## src/rtl/cpu_pkg.sv

```systemverilog
// Shared encodings and defaults for the CPU datapath slice.
// Latency: n/a (types and constants only).
// Backpressure: n/a.
package cpu_pkg;

    localparam int DATA_W_DEF = 8;
    localparam int ADDR_W_DEF = 8;
    localparam int IR_W       = 8;

    // Bus source select (bflag)
    typedef enum logic [2:0] {
        BUS_ZERO = 3'd0,
        BUS_PC   = 3'd1,
        BUS_R1   = 3'd2,
        BUS_R2   = 3'd3,
        BUS_R3   = 3'd4,
        BUS_R    = 3'd5,
        BUS_AC   = 3'd6,
        BUS_MEM  = 3'd7
    } bus_sel_e;

    // ALU operation (alu)
    typedef enum logic [2:0] {
        ALU_ADD  = 3'd0,
        ALU_SUB  = 3'd1,
        ALU_PASS = 3'd2,
        ALU_CLR  = 3'd3,
        ALU_DEC  = 3'd4,
        ALU_MUL4 = 3'd5,
        ALU_DIV2 = 3'd6,
        ALU_RSVD = 3'd7
    } alu_op_e;

    // cflag bit indices
    localparam int C_WR = 0;
    localparam int C_AC = 1;
    localparam int C_R  = 2;
    localparam int C_R3 = 3;
    localparam int C_R2 = 4;
    localparam int C_R1 = 5;
    localparam int C_PC = 6;
    localparam int C_AR = 7;

endpackage

```

## src/rtl/cpu_if.sv

```systemverilog
// Controller/memory-facing signal bundle of the CPU datapath.
// Latency: n/a (wires only).
// Backpressure: none; strobes are consumed every cycle.
// master: drives strobes, bflag/alu/cflag and mem_rdata; observes ir, z, memory port, halt and debug.
// slave : the datapath side of the same signals.
interface cpu_if
    import cpu_pkg::*;
#(
    parameter int DATA_W = DATA_W_DEF,
    parameter int ADDR_W = ADDR_W_DEF
) ();

    logic              pcinc;
    logic              r1inc;
    logic              r2inc;
    logic              r3inc;
    logic              acinc;
    logic              fetch;
    logic              finish;
    logic [2:0]        bflag;
    logic [2:0]        alu;
    logic [7:0]        cflag;

    logic [IR_W-1:0]   ir;
    logic              z;

    logic [ADDR_W-1:0] mem_addr;
    logic [DATA_W-1:0] mem_wdata;
    logic              mem_we;
    logic [DATA_W-1:0] mem_rdata;

    logic              halted;
    logic [DATA_W-1:0] ac_dbg;
    logic [ADDR_W-1:0] pc_dbg;

    modport master (
        output pcinc, r1inc, r2inc, r3inc, acinc, fetch, finish,
        output bflag, alu, cflag, mem_rdata,
        input  ir, z, mem_addr, mem_wdata, mem_we, halted, ac_dbg, pc_dbg
    );

    modport slave (
        input  pcinc, r1inc, r2inc, r3inc, acinc, fetch, finish,
        input  bflag, alu, cflag, mem_rdata,
        output ir, z, mem_addr, mem_wdata, mem_we, halted, ac_dbg, pc_dbg
    );

endinterface

```

## src/rtl/cpu_alu.sv

```systemverilog
// Combinational ALU: y = f(op, a=AC, b=bus), modulo 2^DATA_W, carry/borrow dropped.
// Latency: 0 cycles (pure combinational).
// Backpressure: none.
// Ports: a, b (DATA_W operands), op (3-bit alu_op_e), y (DATA_W result).
module cpu_alu
    import cpu_pkg::*;
#(
    parameter int DATA_W = DATA_W_DEF
) (
    input  logic [DATA_W-1:0] a,
    input  logic [DATA_W-1:0] b,
    input  logic [2:0]        op,
    output logic [DATA_W-1:0] y
);

    always_comb begin
        y = a;
        case (alu_op_e'(op))
            ALU_ADD:  y = a + b;
            ALU_SUB:  y = a - b;
            ALU_PASS: y = b;
            ALU_CLR:  y = '0;
            ALU_DEC:  y = a - DATA_W'(1);
            ALU_MUL4: y = a << 2;
            ALU_DIV2: y = a >> 1;
            ALU_RSVD: y = a;
            default:  y = a;
        endcase
    end

endmodule

```

## src/rtl/cpu_datapath.sv

```systemverilog
// Register file, bus mux, ALU and memory port of the CPU, driven by controller strobes.
// Latency: strobes sampled at edge N are visible after edge N; memory port is combinational.
// Backpressure: none; once halted every state update and mem_we is suppressed until rst.
// Ports: clk, rst (sync, active-high); ctl (cpu_if.slave) carries strobes, memory port, ir/z and debug.
module cpu_datapath
    import cpu_pkg::*;
#(
    parameter int DATA_W = DATA_W_DEF,
    parameter int ADDR_W = ADDR_W_DEF
) (
    input  logic  clk,
    input  logic  rst,
    cpu_if.slave  ctl
);

    // Architectural state
    logic [ADDR_W-1:0] pc;
    logic [ADDR_W-1:0] ar;
    logic [IR_W-1:0]   ir_q;
    logic [DATA_W-1:0] r1;
    logic [DATA_W-1:0] r2;
    logic [DATA_W-1:0] r3;
    logic [DATA_W-1:0] r;
    logic [DATA_W-1:0] ac;
    logic              z_q;
    logic              halted_q;
    logic              fetch_d;

    // Combinational datapath
    logic [DATA_W-1:0] bus;
    logic [DATA_W-1:0] alu_y;

    logic [ADDR_W-1:0] pc_nxt;
    logic [ADDR_W-1:0] ar_nxt;
    logic [DATA_W-1:0] r1_nxt;
    logic [DATA_W-1:0] r2_nxt;
    logic [DATA_W-1:0] r3_nxt;
    logic [DATA_W-1:0] r_nxt;
    logic [DATA_W-1:0] ac_nxt;
    logic              ac_wr;

    always_comb begin
        bus = '0;
        case (bus_sel_e'(ctl.bflag))
            BUS_ZERO: bus = '0;
            BUS_PC:   bus = DATA_W'(pc);
            BUS_R1:   bus = r1;
            BUS_R2:   bus = r2;
            BUS_R3:   bus = r3;
            BUS_R:    bus = r;
            BUS_AC:   bus = ac;
            BUS_MEM:  bus = ctl.mem_rdata;
            default:  bus = '0;
        endcase
    end

    cpu_alu #(
        .DATA_W (DATA_W)
    ) u_alu (
        .a  (ac),
        .b  (bus),
        .op (ctl.alu),
        .y  (alu_y)
    );

    // Next-state selection. A bus load always beats an increment on the
    // same register; fetch beats an explicit AR load.
    always_comb begin
        ar_nxt = ar;
        if (ctl.fetch) begin
            ar_nxt = pc;
        end else if (ctl.cflag[C_AR]) begin
            ar_nxt = ADDR_W'(bus);
        end

        pc_nxt = pc;
        if (ctl.cflag[C_PC]) begin
            pc_nxt = ADDR_W'(bus);
        end else if (ctl.pcinc) begin
            pc_nxt = pc + ADDR_W'(1);
        end

        r1_nxt = r1;
        if (ctl.cflag[C_R1]) begin
            r1_nxt = bus;
        end else if (ctl.r1inc) begin
            r1_nxt = r1 + DATA_W'(1);
        end

        r2_nxt = r2;
        if (ctl.cflag[C_R2]) begin
            r2_nxt = bus;
        end else if (ctl.r2inc) begin
            r2_nxt = r2 + DATA_W'(1);
        end

        r3_nxt = r3;
        if (ctl.cflag[C_R3]) begin
            r3_nxt = bus;
        end else if (ctl.r3inc) begin
            r3_nxt = r3 + DATA_W'(1);
        end

        r_nxt = r;
        if (ctl.cflag[C_R]) begin
            r_nxt = bus;
        end

        ac_nxt = ac;
        if (ctl.cflag[C_AC]) begin
            ac_nxt = alu_y;
        end else if (ctl.acinc) begin
            ac_nxt = ac + DATA_W'(1);
        end

        // z tracks AC only on edges that actually write AC
        ac_wr = ctl.cflag[C_AC] | ctl.acinc;
    end

    always_ff @(posedge clk) begin
        if (rst) begin
            pc       <= '0;
            ar       <= '0;
            ir_q     <= '0;
            r1       <= '0;
            r2       <= '0;
            r3       <= '0;
            r        <= '0;
            ac       <= '0;
            z_q      <= 1'b1;
            halted_q <= 1'b0;
            fetch_d  <= 1'b0;
        end else if (!halted_q) begin
            pc      <= pc_nxt;
            ar      <= ar_nxt;
            r1      <= r1_nxt;
            r2      <= r2_nxt;
            r3      <= r3_nxt;
            r       <= r_nxt;
            ac      <= ac_nxt;
            if (ac_wr) begin
                z_q <= (ac_nxt == '0);
            end
            // IR captures the word addressed by the AR loaded on the fetch edge
            if (fetch_d) begin
                ir_q <= IR_W'(ctl.mem_rdata);
            end
            fetch_d <= ctl.fetch;
            // Strobes on the finish edge still land; freezing starts next edge
            if (ctl.finish) begin
                halted_q <= 1'b1;
            end
        end else begin
            fetch_d <= 1'b0;
        end
    end

    // Memory port: write uses the current (pre-edge) AR
    assign ctl.mem_addr  = ar;
    assign ctl.mem_wdata = bus;
    assign ctl.mem_we    = ctl.cflag[C_WR] & ~halted_q;

    assign ctl.ir     = ir_q;
    assign ctl.z      = z_q;
    assign ctl.halted = halted_q;
    assign ctl.ac_dbg = ac;
    assign ctl.pc_dbg = pc;

endmodule

```

## src/flat_wrapper.sv

```systemverilog
// flat-port wrapper written by rule: the top's interface ports become plain ports
module cpu_datapath_flat import cpu_pkg::*;
#(
    parameter int DATA_W = DATA_W_DEF,
    parameter int ADDR_W = ADDR_W_DEF
)
  (clk, rst, ctl_pcinc, ctl_r1inc, ctl_r2inc, ctl_r3inc, ctl_acinc, ctl_fetch, ctl_finish, ctl_bflag, ctl_alu, ctl_cflag, ctl_mem_rdata, ctl_ir, ctl_z, ctl_mem_addr, ctl_mem_wdata, ctl_mem_we, ctl_halted, ctl_ac_dbg, ctl_pc_dbg);
  cpu_if #(.DATA_W(DATA_W), .ADDR_W(ADDR_W)) ctl_i ();
  input  logic clk;
  input  logic rst;
  input wire logic [$bits(ctl_i.pcinc)-1:0] ctl_pcinc;
  input wire logic [$bits(ctl_i.r1inc)-1:0] ctl_r1inc;
  input wire logic [$bits(ctl_i.r2inc)-1:0] ctl_r2inc;
  input wire logic [$bits(ctl_i.r3inc)-1:0] ctl_r3inc;
  input wire logic [$bits(ctl_i.acinc)-1:0] ctl_acinc;
  input wire logic [$bits(ctl_i.fetch)-1:0] ctl_fetch;
  input wire logic [$bits(ctl_i.finish)-1:0] ctl_finish;
  input wire logic [$bits(ctl_i.bflag)-1:0] ctl_bflag;
  input wire logic [$bits(ctl_i.alu)-1:0] ctl_alu;
  input wire logic [$bits(ctl_i.cflag)-1:0] ctl_cflag;
  input wire logic [$bits(ctl_i.mem_rdata)-1:0] ctl_mem_rdata;
  output wire logic [$bits(ctl_i.ir)-1:0] ctl_ir;
  output wire logic [$bits(ctl_i.z)-1:0] ctl_z;
  output wire logic [$bits(ctl_i.mem_addr)-1:0] ctl_mem_addr;
  output wire logic [$bits(ctl_i.mem_wdata)-1:0] ctl_mem_wdata;
  output wire logic [$bits(ctl_i.mem_we)-1:0] ctl_mem_we;
  output wire logic [$bits(ctl_i.halted)-1:0] ctl_halted;
  output wire logic [$bits(ctl_i.ac_dbg)-1:0] ctl_ac_dbg;
  output wire logic [$bits(ctl_i.pc_dbg)-1:0] ctl_pc_dbg;
  assign ctl_i.pcinc = ctl_pcinc;
  assign ctl_i.r1inc = ctl_r1inc;
  assign ctl_i.r2inc = ctl_r2inc;
  assign ctl_i.r3inc = ctl_r3inc;
  assign ctl_i.acinc = ctl_acinc;
  assign ctl_i.fetch = ctl_fetch;
  assign ctl_i.finish = ctl_finish;
  assign ctl_i.bflag = ctl_bflag;
  assign ctl_i.alu = ctl_alu;
  assign ctl_i.cflag = ctl_cflag;
  assign ctl_i.mem_rdata = ctl_mem_rdata;
  assign ctl_ir = ctl_i.ir;
  assign ctl_z = ctl_i.z;
  assign ctl_mem_addr = ctl_i.mem_addr;
  assign ctl_mem_wdata = ctl_i.mem_wdata;
  assign ctl_mem_we = ctl_i.mem_we;
  assign ctl_halted = ctl_i.halted;
  assign ctl_ac_dbg = ctl_i.ac_dbg;
  assign ctl_pc_dbg = ctl_i.pc_dbg;
  cpu_datapath #(.DATA_W(DATA_W), .ADDR_W(ADDR_W)) u_core (.clk(clk), .rst(rst), .ctl(ctl_i));
endmodule
```

## config.mk

```make
export PLATFORM = ihp-sg13g2
export DESIGN_NAME = cpu_datapath_flat
export DESIGN_NICKNAME = d
export VERILOG_FILES = /design/src/rtl/cpu_pkg.sv /design/src/rtl/cpu_if.sv /design/src/rtl/cpu_alu.sv /design/src/rtl/cpu_datapath.sv /design/src/flat_wrapper.sv
export SDC_FILE = /design/constraint.sdc
export NUM_CORES = 1
export LEC_CHECK = 0
export BUFFER_PORTS_ARGS = -buffer_cell sg13g2_buf_2
export CAP_MARGIN = 20
export CORE_MARGIN = 20
export CORE_UTILIZATION = 45
export CTS_CLUSTER_DIAMETER = 50
export DETAILED_ROUTE_END_ITERATION = 10
export GPL_ROUTABILITY_DRIVEN = 0
export SYNTH_ARGS = -nofsm -noshare
export SYNTH_HDL_FRONTEND = slang
export SYNTH_SLANG_ARGS = --single-unit
```

## constraint.sdc

```tcl
create_clock -name clk -period 2.6 [get_ports clk]
set_clock_uncertainty 0.2 [all_clocks]
set_input_delay 0.26 -clock clk [delete_from_list [all_inputs] [get_ports clk]]
set_output_delay 0.26 -clock clk [all_outputs]
set_load 0.05 [all_outputs]
```

# Yosys cells after proc, flatten, opt, wreduce, memory -nomap -nowiden
# Cells that the tools add are included.
dict set report word_totals {
  output_inout_bits 43
  regBits 67
}
dict set report classes {
  n_eq_ne 14
  add_sub_neg 8
  reduce_logical 17
  bitwise 3
  muxes 16
}
# operator count
set op_table {}
lappend op_table {{8-bit one-hot mux with 8 select lines} 2}
lappend op_table {{8-bit 2-to-1 mux} 12}
lappend op_table {{8-bit by 1-bit adder with 8-bit output, second input constant} 5}
lappend op_table {{3-bit == test, second input constant} 8}
lappend op_table {{2-bit AND reduction} 8}
lappend op_table {{3-bit by 2-bit == test with 1-bit output, second input constant} 4}
lappend op_table {{2-bit nonzero test} 5}
lappend op_table {{8-bit adder} 1}
lappend op_table {{8-bit zero test} 1}
lappend op_table {{8-bit by 1-bit subtractor with 8-bit output, second input constant} 1}
lappend op_table {{8-bit subtractor} 1}
lappend op_table {{3-bit by 1-bit == test with 1-bit output, second input constant} 2}
lappend op_table {{3-bit zero test} 2}
lappend op_table {{1-bit 2-to-1 mux} 2}
lappend op_table {{2-bit OR reduction} 1}
lappend op_table {{1-bit AND} 1}
lappend op_table {{1-bit NOT} 1}
lappend op_table {{1-bit bitwise OR} 1}

# Longest topological paths before layout
# Gate-level depths: netlist (run 1).
dict set report depth {
  ltp_word 6
  depth_mapped 16
  mapped_depth_nobuf 13
}

# Modules after synthesis
# A second synthesis (run 1) with hierarchy kept.
dict set report hier_totals {
  hier_cells 737
  hier_area_um2 10166.3
}
# mod cells_per_inst area_per_inst_um2 n_inst seq_area_each_um2
set modules_own_cells {}
lappend modules_own_cells {cpu_datapath 549 8198.1 1 3282.2}
lappend modules_own_cells {cpu_alu 188 1968.1 1 0.0}

# Worst setup path after synthesis (run 1)
# No wires, ideal clock.
dict set report synth_path {
  path_type {register -> register}
  start {register u_core.pc[0], in the netlist u_core.ctl.pc_dbg[0]}
  end {register u_core.z_q, in the netlist u_core.ctl.z}
  synth_period_minus_slack_ns 2.409
  arrival_ns 2.080
  t_required_ns 2.271
  setup_ns 0.129
  slack_ns 0.191
  path_stages_with_launch 16
  cell_sequence {dfrbpq_1 > buf_1 > a221oi_1 > or3_1 > buf_8 > inv_4 > buf_4 > o21ai_1 > a21o_1 > nor3_2 > nor3_1 > nor3_2 > a22oi_1 > mux2_2 > nand4_1 > o21ai_1}
}
dict set report synth_via {
  elab_chain_len 5
}
# item line
set synth_rtl {}
lappend synth_rtl {{start, declared} cpu_datapath.sv:17} ;# logic [ADDR_W-1:0] pc;
lappend synth_rtl {{start signal, assigned} cpu_datapath.sv:134} ;# pc <= pc_nxt;
lappend synth_rtl {{8-bit one-hot mux with 8 select lines (*)} cpu_datapath.sv:44} ;# case (bus_sel_e'(ctl.bflag))
lappend synth_rtl {{via ctl_mem_wdata[0]} flat_wrapper.sv:25} ;# output wire logic [$bits(ctl_i.mem_wdata)-1:0] ctl_mem_wdata;
lappend synth_rtl {{8-bit subtractor / 8-bit adder (equally long branches)} {cpu_alu.sv:20, cpu_alu.sv:19}}
lappend synth_rtl {{8-bit one-hot mux with 8 select lines (*)} cpu_alu.sv:18} ;# case (alu_op_e'(op))
lappend synth_rtl {{8-bit 2-to-1 mux (*)} cpu_datapath.sv:110} ;# if (ctl.cflag[C_AC]) begin
lappend synth_rtl {{8-bit zero test (*)} cpu_datapath.sv:142} ;# z_q <= (ac_nxt == '0);
lappend synth_rtl {{end signal, assigned} cpu_datapath.sv:142}
lappend synth_rtl {{end, declared} cpu_datapath.sv:25} ;# logic z_q;
# The timed path passes the listed nets; every way through them passes the cells marked *.
# A chain may end at the register's enable or synchronous reset.

# Worst setup path after layout (run 1)
dict set report layout_path {
  start {input ctl_mem_rdata[0]}
  end {register u_core.z_q, in the netlist u_core.ctl.z}
}
dict set report layout_via {
  elab_chain_len 5
}
# item line
set layout_rtl {}
lappend layout_rtl {{start, declared} flat_wrapper.sv:21} ;# input wire logic [$bits(ctl_i.mem_rdata)-1:0] ctl_mem_rdata;
lappend layout_rtl {{8-bit one-hot mux with 8 select lines (*)} cpu_datapath.sv:44}
lappend layout_rtl {{8-bit subtractor / 8-bit adder (equally long branches)} {cpu_alu.sv:20, cpu_alu.sv:19}}
lappend layout_rtl {{8-bit one-hot mux with 8 select lines (*)} cpu_alu.sv:18}
lappend layout_rtl {{8-bit 2-to-1 mux (*)} cpu_datapath.sv:110}
lappend layout_rtl {{8-bit zero test (*)} cpu_datapath.sv:142}
# Every way passes the cells marked *; elsewhere a longest branch is shown, timed or not.

==> impl_metrics.yaml, run 1 <==
run_status:
  status: "complete, but fails checks"
  violations: "fanout limit"
floorplanning:
  die_w_um: 189
  rows: 38
  tap_cells: 0
  dieArea_mm2: 0.0358
  dieHeight_um: 189
  core_mm2: 0.0214
  io_pins: 74
  start_util_pct: 46.9
global_route:
  grt_pass1_vias: 5978
  grt_overflow: 0
  track_usage_pct: 9.62
  antenna_found_initial: 0
  grt_first_pass_wirelength_um: 39700
  grt_max_degree: 17
routing:
  wl_um: 25500
  via_per_inst: 6.21
  dr.pass1.iters: 5
  antenna_left: 0
  vias: 6017
  drc: 0
  routedWlPerCell_um: 26.3
  drt_iter0_drc: 388
power:
  power-per-cell-area_mw_per_mm2: 291
  power_leakage_uw: 0.634
  peakVddDrop_uv: 5500
clocking:
  cts_max_path_buffers: 2
  cts-htree-levels: 4
  clk_latency_ns: 0.31
  numCtsBuffers: 17
  clock_sinks: 67
  root_buffer: "buf_8"
  tritoncts: "done"
  cts.clk_slew.worst_paths_ns: 0.03
logic_synthesis:
  yosys.area_share.simple_pct: 28.3
  ys_seq_area_share_pct: 32.8
  synth-xor-area-share_pct: 2.32
  synth_compound_area_share_pct: 22.3
  syn_inst: 771
  ys_ff_latch: 67
  avgSynthCellArea_um2: 13.0
  yosysUniqueCellTypes: 36
  synth_comb_area_leader: "simple AND/OR/NAND/NOR gates"
  synth_mux_area_share_pct: 4.74
  yosysWarnings: 1
  syn_area_mm2: 0.0100
timing:
  holdWs_ns: 0.0322
  hold_viol: 0
  max_freq_mhz: 391
  period_needed_ns: 2.56
  drv_fanout: 1
  maxSlewHeadroom_pct: 85.5
  finalSetupViolCount: 0
  fin_crit_sh_pct: 98.4
  worst_slew_pin_slew_ns: 0.364
  final_critical_path_setup_slack_ns: 0.0423
  slew_viol_final: 0
setup_path:
  critPathLaunchType: "input port"
  crit_type: "input port to register"
  r2r_cells: 14
  worstPathArrival_ns: 2.54
  crit_start: "ctl_mem_rdata[0]"
  regToRegEndpoint: "u_core.ctl.z"
  crit_family: "simple AND/OR/NAND/NOR gates"
  r2r_slack_ns: 0.11
  worstPathMaxFanout: 7
  cp_slowest_stage_delay_ns: 0.37
  critPathSlowestCell: "dlygate4sd3_1"
  crit_path_end_kind: "register"
  cp-endpoint: "u_core.ctl.z"
  path_cells: "dlygate4sd3_1 > buf_2 > mux2_1 > nor2_1 > or3_1 > inv_4 > nor4_2 > buf_2 > and2_1 > nor4_2 > buf_1 > xnor2_1 > xnor2_1 > a221oi_1 > nand4_1 > o21ai_1"
  path_depth: 16
  worstReg2RegStart: "u_core.r1[0]"
  cp_data_required_time_ns: 2.58
  crit_buf_inv: 5
layout:
  syn_to_final_growth_pct: 20.9
  layout_commonest_cell: "nor2_1"
  antenna_cells: 0
  layout_common_cells: "nor2_1, buf_1, nand2_1"
  final.fill_count: 1248
  drive_above_1_share_pct: 12.4
  layout.nets: 989
  fin_util_pct: 56.7
placement:
  dpl.hpwl_um: 19900
  pre_cts_slack_ns: -0.0692
  portBuffers: 73
hold_path:
  min_path_cells: 4
  hold_class: "input port to register"
run:
  drv_cap: 0
-- worst reg2reg max path: cells and delay by family (launching register included) --
| kind | cells | stage delay [ns] |
|---|---|---|
| buffers and inverters | 3 | 0.31 |
| xor gates and xnor gates | 2 | 0.23 |
| and+or+nand+nor | 5 | 0.76 |
| DFF | 1 | 0.24 |
| muxes | 1 | 0.16 |
| AOI/OAI and AO/OA | 3 | 0.47 |
-- sequential cells by signal, indices dropped and copies added, names as in the netlist --
register	cells
u_core.r3	8
u_core.ctl.pc_dbg	8
u_core.r1	8
u_core.r	8
u_core.ctl.ac_dbg	8
u_core.r2	8
u_core.ctl.ir	8
u_core.ctl.halted	1
u_core.fetch_d	1
u_core.ctl.mem_addr	8
u_core.ctl.z	1
-- synthesized netlist by cell type (all sizes together) --
cell type	instances	area, um^2
nor4	5	98.0
and3	8	102
o21ai	69	626
nand4	8	87.1
dfrbpq	67	3280
mux2	24	437
nand3b	3	38.1
a21o	12	152
mux4	1	38.1
nand3	12	109
nand2b	6	54.4
or2	3	27.2
a22oi	45	488
nand2	82	595
nor2b	28	272
tiehi	1	7.26
or4	2	29.0
and2	23	209
nor3	33	357
nor2	112	820
inv	36	207
a221oi	17	247
a21oi	80	726
xnor2	16	232
buf	75	740
or3	3	38.1
-- stage by stage --
stage	power, uW	area (um^2)	cells	setup TNS (ns)
finish	3530	12100	969	0
floorplan	2000	10500	837	0
global placement	2160	11100	925	0
global route	3660	12100	969	-0.00921
detailed placement	2180	11100	925	-0.0888
CTS	3530	12100	965	0
-- layout make-up --
class                      count  area [um^2]  share of cell area [%]
clock buffer                  17          749                    6.18
sequential                    67         3280                    27.1
multi-input combinational    592         5790                    47.8
tie                           67          486                    4.01
inverter                      36          207                    1.71
clock inverter                13         70.8                   0.584
timing repair buffer         177         1530                    12.7
-- worst min path at each step --
| stage | startpoint | end |
|---|---|---|
| 3_5_place_dp | u_core.r[1] | u_core.r[1] |
| 5_1_grt | ctl_fetch | u_core.ctl.mem_addr[1] |
| 6_report | ctl_cflag[4] | u_core.r2[6] |
| 3_3_place_gp | u_core.ctl.ir[6] | u_core.ctl.ir[6] |
| 4_1_cts | ctl_cflag[4] | u_core.r2[6] |
| 2_1_floorplan | u_core.r2[7] | u_core.r2[7] |
-- per-layer routing --
metal,wire [um],part of all wire [%],vias to the layer above,track usage (%)
Metal1,-,-,3031,-
Metal4,1470,5.8,0,0.632
Metal3,11800,46,252,15.8
Metal2,12200,48,2734,22.9
Metal5,0,0,-,0
-- where the power goes --
group | internal [uW] | total (uW) | switching (uW)
logic | 248 | 673 | 425
clock network | 936 | 1330 | 398
registers | 1470 | 1520 | 49.2
total | 2650 | 3530 | 872
-- logic make-up after synthesis --
kind of cell | Yosys count
flip-flops | 67
XOR/XNOR | 16
multiplexers | 25
AND/OR/NAND/NOR | 328
other | 1
buffers and inverters | 111
AO/OA/AOI/OAI | 223
-- repair_timing --
item,4_1_cts,5_1_grt
setup buffers,0,4
hold buffers,10,0
gates resized for setup,0,1
setup endpoints to repair,0,3
hold endpoints to repair,11,0
(Power assumes the default switching activity.)
==> run 2, diff against run 1 <==
--- a/config.mk
+++ b/config.mk
@@ -10,3 +10,3 @@
 export CORE_MARGIN = 20
-export CORE_UTILIZATION = 45
+export CORE_UTILIZATION = 33
 export CTS_CLUSTER_DIAMETER = 50
@@ -14,2 +14,3 @@
 export GPL_ROUTABILITY_DRIVEN = 0
+export SKIP_CTS_REPAIR_TIMING = 1
 export SYNTH_ARGS = -nofsm -noshare
--- a/constraint.sdc
+++ b/constraint.sdc
@@ -4,2 +4,2 @@
 set_output_delay 0.26 -clock clk [all_outputs]
-set_load 0.05 [all_outputs]
+set_load 0.005 [all_outputs]
==> impl_metrics.yaml, run 2 (synthesis results as in run 1) <==
timing:
  holdWs_ns: -0.00251
  period_needed_ns: 2.44
  slew_viol_final: 0
  final_critical_path_setup_slack_ns: 0.158
  max_freq_mhz: 410
  fin_crit_sh_pct: 93.9
  drv_fanout: 1
  hold_viol: 1
  worst_slew_pin_slew_ns: 0.401
  maxSlewHeadroom_pct: 84.0
  finalSetupViolCount: 0
setup_path:
  cp_data_required_time_ns: 2.57
  worstPathArrival_ns: 2.41
  cp_slowest_stage_delay_ns: 0.36
  worstReg2RegStart: "u_core.r1[1]"
  crit_path_end_kind: "register"
  r2r_slack_ns: 0.19
  critPathLaunchType: "input port"
  critPathSlowestCell: "dlygate4sd3_1"
  crit_family: "simple AND/OR/NAND/NOR gates"
  regToRegEndpoint: "u_core.ctl.z"
  worstPathMaxFanout: 5
  path_cells: "dlygate4sd3_1 > buf_2 > mux2_1 > nor2_1 > nor3_2 > buf_2 > and3_1 > nor4_2 > xnor2_1 > and2_1 > a221oi_1 > nand4_1 > nor2_1 > nand4_1 > o21ai_1"
  crit_type: "input port to register"
  crit_buf_inv: 3
  r2r_cells: 13
routing:
  drt_iter0_drc: 313
  vias: 5859
  drt-metal2-wl_um: 12400
  wl_metal3_um: 11800
  drc: 0
  wl_um: 25200
  routedWlPerCell_um: 26.0
  dr.pass1.iters: 7
  highest_layer: "Metal4"
  via_per_inst: 6.07
  metal4_length_um: 965
  antenna_left: 0
run_status:
  violations: "hold timing, fanout limit"
  status: "complete, but fails checks"
hold_path:
  min_from: "rst"
  min_to: "u_core.ctl.z"
  hold_class: "input port to register"
  min_path_cells: 3
floorplanning:
  rows: 45
  io_pins: 74
  die_w_um: 214
  core_mm2: 0.0296
  tap_cells: 0
  dieHeight_um: 214
  start_util_pct: 33.9
  dieArea_mm2: 0.0459
power:
  total_power_uw: 3460
  peakVddDrop_uv: 6610
  power_leakage_uw: 1.14
  power-per-cell-area_mw_per_mm2: 286
global_route:
  grt_pass1_vias: 5692
  track_usage_pct: 7.28
  antenna_found_initial: 0
  grt_max_degree: 17
  grt_overflow: 0
  grt_first_pass_wirelength_um: 37700
clocking:
  numCtsBuffers: 17
  cts-htree-levels: 4
  cts_max_path_buffers: 2
  tritoncts: "done"
  cts.clk_slew.worst_paths_ns: 0.03
  clk_latency_ns: 0.30
  root_buffer: "buf_8"
  clock_sinks: 67
layout:
  layout_commonest_cell: "nor2_1"
  layout_common_cells: "nor2_1, buf_1, nand2_1"
  layout.nets: 986
  drive_above_1_share_pct: 12.6
  final.fill_count: 1925
  syn_to_final_growth_pct: 20.5
  antenna_cells: 0
placement:
  pre_cts_slack_ns: -0.0383
  portBuffers: 73
  dpl.hpwl_um: 19600
run:
  drv_cap: 0
-- run 2: cell types whose count changed in the layout (fill, tap and decap cells not counted), sizes merged --
cell,delta
buf,-2
dlygate4sd3,-1
-- run 2: how the worst max path moves through the flow --
stage / slack, ns / cells past startpoint / to / startpoint
2_1_floorplan: 0.31 / 16 / u_core.ctl.z / ctl_bflag[0]
5_1_grt: -0.009 / 13 / u_core.ctl.z / u_core.r1[1]
6_report: 0.16 / 15 / u_core.ctl.z / ctl_mem_rdata[2]
3_3_place_gp: 0.008 / 15 / u_core.ctl.z / ctl_bflag[0]
4_1_cts: 0.12 / 13 / u_core.ctl.z / u_core.r1[0]
3_5_place_dp: -0.04 / 14 / u_core.ctl.z / ctl_bflag[2]
-- run 2: cell type report --
cell class | instances | area [um^2] | area share [%]
Timing Repair Buffer | 174 | 1490 | 12.3
Sequential cell | 67 | 3290 | 27.2
Tie cell | 67 | 486 | 4.03
Clock buffer | 17 | 749 | 6.21
Clock inverter | 13 | 70.8 | 0.586
Inverter | 36 | 207 | 1.71
Multi-Input combinational cell | 592 | 5780 | 47.9
-- run 2: metrics by stage --
step                      setup TNS, ns  instances  area (um^2)  util, %  hold slack, ns
after global routing           -0.00882        966        12100     40.9         0.00230
after CTS                             0        953        11900     40.2         -0.0944
after global placement                0        923        11100     37.5          0.0872
after detailed placement        -0.0587        923        11100     37.5          0.0898
final                                 0        966        12100     40.9        -0.00251
after floorplan                       0        837        10500        -          0.0750
-- run 2: worst register-to-register path: cells and delay by family, from the launching register on --
family / cells / stage delay, ns
and+or+nand+nor: 6 / 0.91
DFF: 1 / 0.24
buffers and inverters: 1 / 0.12
muxes: 1 / 0.13
AOI/OAI and AO/OA: 5 / 0.68
-- run 2: routing by layer --
layer	up-vias	GRT usage, %
Metal4	0	0.340
Metal5	-	0
Metal2	2674	16.9
Metal3	166	12.4
Metal1	3019	-
-- run 2: power breakdown --
part / total, uW / internal (uW) / switching, uW
clock network: 1350 / 935 / 414
registers: 1520 / 1470 / 46.5
logic: 590 / 245 / 345
total: 3460 / 2650 / 805
==> run 3, diff against run 2 <==
ABC_AREA = 1   (was unset)
PLACE_DENSITY = 0.53   (was unset)
==> impl_metrics.yaml, run 3 <==
setup_path:
  worstPathArrival_ns: 2.36
  cp_data_required_time_ns: 2.58
  crit_start: "ctl_mem_rdata[1]"
  regToRegEndpoint: "u_core.ctl.z"
  path_depth: 23
  crit_type: "input port to register"
  cp-endpoint: "u_core.ctl.z"
  r2r_cells: 21
  critPathLaunchType: "input port"
  path_cells: "dlygate4sd3_1 > buf_2 > inv_1 > nor3_1 > nor2_1 > nand2_1 > nor2_2 > nand3_1 > inv_2 > nand3_1 > nand2_2 > o21ai_1 > xnor2_1 > nand2_2 > xnor2_1 > inv_1 > nand2_2 > nand3_1 > nand2_2 > nand2_2 > nor2b_2 > nand2_2 > nand2_2"
  critPathSlowestCell: "dlygate4sd3_1"
  crit_top_cell: "nand2_2"
  worstPathMaxFanout: 7
  crit_buf_inv: 5
  cp_slowest_stage_delay_ns: 0.36
  worstReg2RegStart: "u_core.ctl.ac_dbg[1]"
  r2r_slack_ns: 0.29
  crit_path_end_kind: "register"
  crit_family: "simple AND/OR/NAND/NOR gates"
logic_synthesis:
  synth_comb_area_leader: "simple AND/OR/NAND/NOR gates"
  syn_area_mm2: 0.00860
  synth_compound_area_share_pct: 24.6
  ys_ff_latch: 67
  synth_area_leaders: "dfrbpq_1, nand2_1, o21ai_1, a21oi_1, inv_1"
  yosys.area_share.simple_pct: 26.1
  synthMostInstantiatedCell: "nand2_1"
  ys_seq_area_share_pct: 38.2
  avgSynthCellArea_um2: 12.5
  synthTopCellsByCount: "nand2_1, inv_1, o21ai_1, a21oi_1, dfrbpq_1"
  synth_top_area_share_pct: 38.2
  synth-xor-area-share_pct: 1.18
  yosysUniqueCellTypes: 30
  yosysWarnings: 1
  syn_inst: 687
  yosysTopAreaCell: "dfrbpq_1"
  synth_ff_type: "dfrbpq_1"
  synth_mux_area_share_pct: 0
timing:
  fin_crit_sh_pct: 91.5
  maxSlewHeadroom_pct: 82.4
  finalSetupTns_ns: 0
  holdWs_ns: 0.0201
  hold_viol: 0
  worst_slew_pin_slew_ns: 0.442
  period_needed_ns: 2.38
  finalSetupViolCount: 0
  slew_viol_final: 0
  grt_setup_unrepaired: "false"
  drv_fanout: 1
  max_freq_mhz: 420
layout:
  layout.nets: 893
  layout_commonest_cell: "nand2_1"
  syn_to_final_growth_pct: 24.6
  antenna_cells: 0
  fin_util_pct: 43.0
  layout_common_cells: "nand2_1, inv_1, o21ai_1"
  drive_above_1_share_pct: 14.4
routing:
  drt_iter0_drc: 237
  wl_um: 22700
  drc: 0
  dr.pass1.iters: 4
  via_per_inst: 5.82
  routedWlPerCell_um: 26.0
  vias: 5080
  antenna_left: 0
global_route:
  grt_overflow: 0
  antenna_found_initial: 0
  grt_max_degree: 17
  track_usage_pct: 7.63
  grt_pass1_vias: 5055
  grt_first_pass_wirelength_um: 34300
clocking:
  clock_sinks: 67
  cts_max_path_buffers: 2
  tritoncts: "done"
  clk_latency_ns: 0.30
  cts-htree-levels: 4
  numCtsBuffers: 17
  cts.clk_slew.worst_paths_ns: 0.03
  root_buffer: "buf_8"
power:
  combPwrFrac_pct: 14.9
  power-per-cell-area_mw_per_mm2: 314
  peakVddDrop_uv: 5220
  power_leakage_uw: 0.927
  power_frac_seq_pct: 45.4
  power.clock.fraction_pct: 39.8
  p_sw_share_pct: 22.6
  p_sw_uw: 760
  p_int_uw: 2600
floorplanning:
  rows: 41
  dieArea_mm2: 0.0406
  dieHeight_um: 201
  die_w_um: 201
  tap_cells: 0
  core_mm2: 0.0249
  start_util_pct: 34.5
  io_pins: 74
hold_path:
  min_path_cells: 3
  hold_class: "input port to register"
  min_from: "ctl_fetch"
placement:
  dpl.hpwl_um: 18000
  portBuffers: 73
run:
  drv_cap: 0
run_status:
  status: "complete, but fails checks"
  violations: "fanout limit"
run 3: worst reg2reg max path, delay by kind of cell (launching register included):
kind / cells / stage delay (ns)
buf+inv: 3 / 0.27
xor+xnor: 2 / 0.23
simple gates: 15 / 1.20
compound gates: 1 / 0.09
flops: 1 / 0.22
run 3: logic make-up after synthesis:
group | count (synthesis)
simple gates | 271
other cells | 1
xor+xnor | 7
buf+inv | 129
compound gates | 212
flops | 67
run 3: area by class of cell:
type,count,area [um^2]
tie,67,486
timing repair buffer,127,1150
inverter,92,515
multi-input combinational,490,4460
clock inverter,13,70.8
sequential,67,3280
fill,1642,14200
clock buffer,17,749
run 3: through the flow:
step / std cells / power [uW] / instance area, um^2 / setup slack [ns]
2_1_floorplan: 753 / 1850 / 9080 / 0.482
3_3_place_gp: 832 / 2020 / 9710 / 0.179
3_5_place_dp: 832 / 2030 / 9710 / 0.132
4_1_cts: 862 / 3380 / 10500 / 0.307
5_1_grt: 873 / 3510 / 10700 / 0.00817
6_report: 873 / 3360 / 10700 / 0.221
run 3: power groups by stage:
| stage | Clock, uW | Sequential [uW] | Combinational [uW] |
|---|---|---|---|
| 6_report | 1340 | 1530 | 500 |
| 5_1_grt | 1410 | 1530 | 563 |
| 4_1_cts | 1360 | 1530 | 491 |
| 3_5_place_dp | 0 | 1540 | 489 |
| 3_3_place_gp | 0 | 1540 | 483 |
| 2_1_floorplan | 0 | 1520 | 335 |
run 3: worst min-delay path by stage:
stage                             endpoint  slack (ns)
finish              u_core.ctl.mem_addr[4]        0.02
global route        u_core.ctl.mem_addr[4]        0.02
CTS                       u_core.ctl.ir[2]       -0.08
detailed placement  u_core.ctl.mem_addr[6]         0.1
global placement    u_core.ctl.mem_addr[0]         0.1
floorplan           u_core.ctl.mem_addr[0]        0.09
run 3: layer usage:
| metal | share of wire, % | track usage [%] | up-vias | wire length [um] |
|---|---|---|---|---|
| Metal4 | 4.8 | 0.353 | 0 | 1100 |
| Metal3 | 47 | 13.2 | 157 | 10700 |
| Metal2 | 48 | 17.4 | 2277 | 10900 |
| Metal5 | 0 | 0 | - | 0 |
| Metal1 | - | - | 2646 | - |
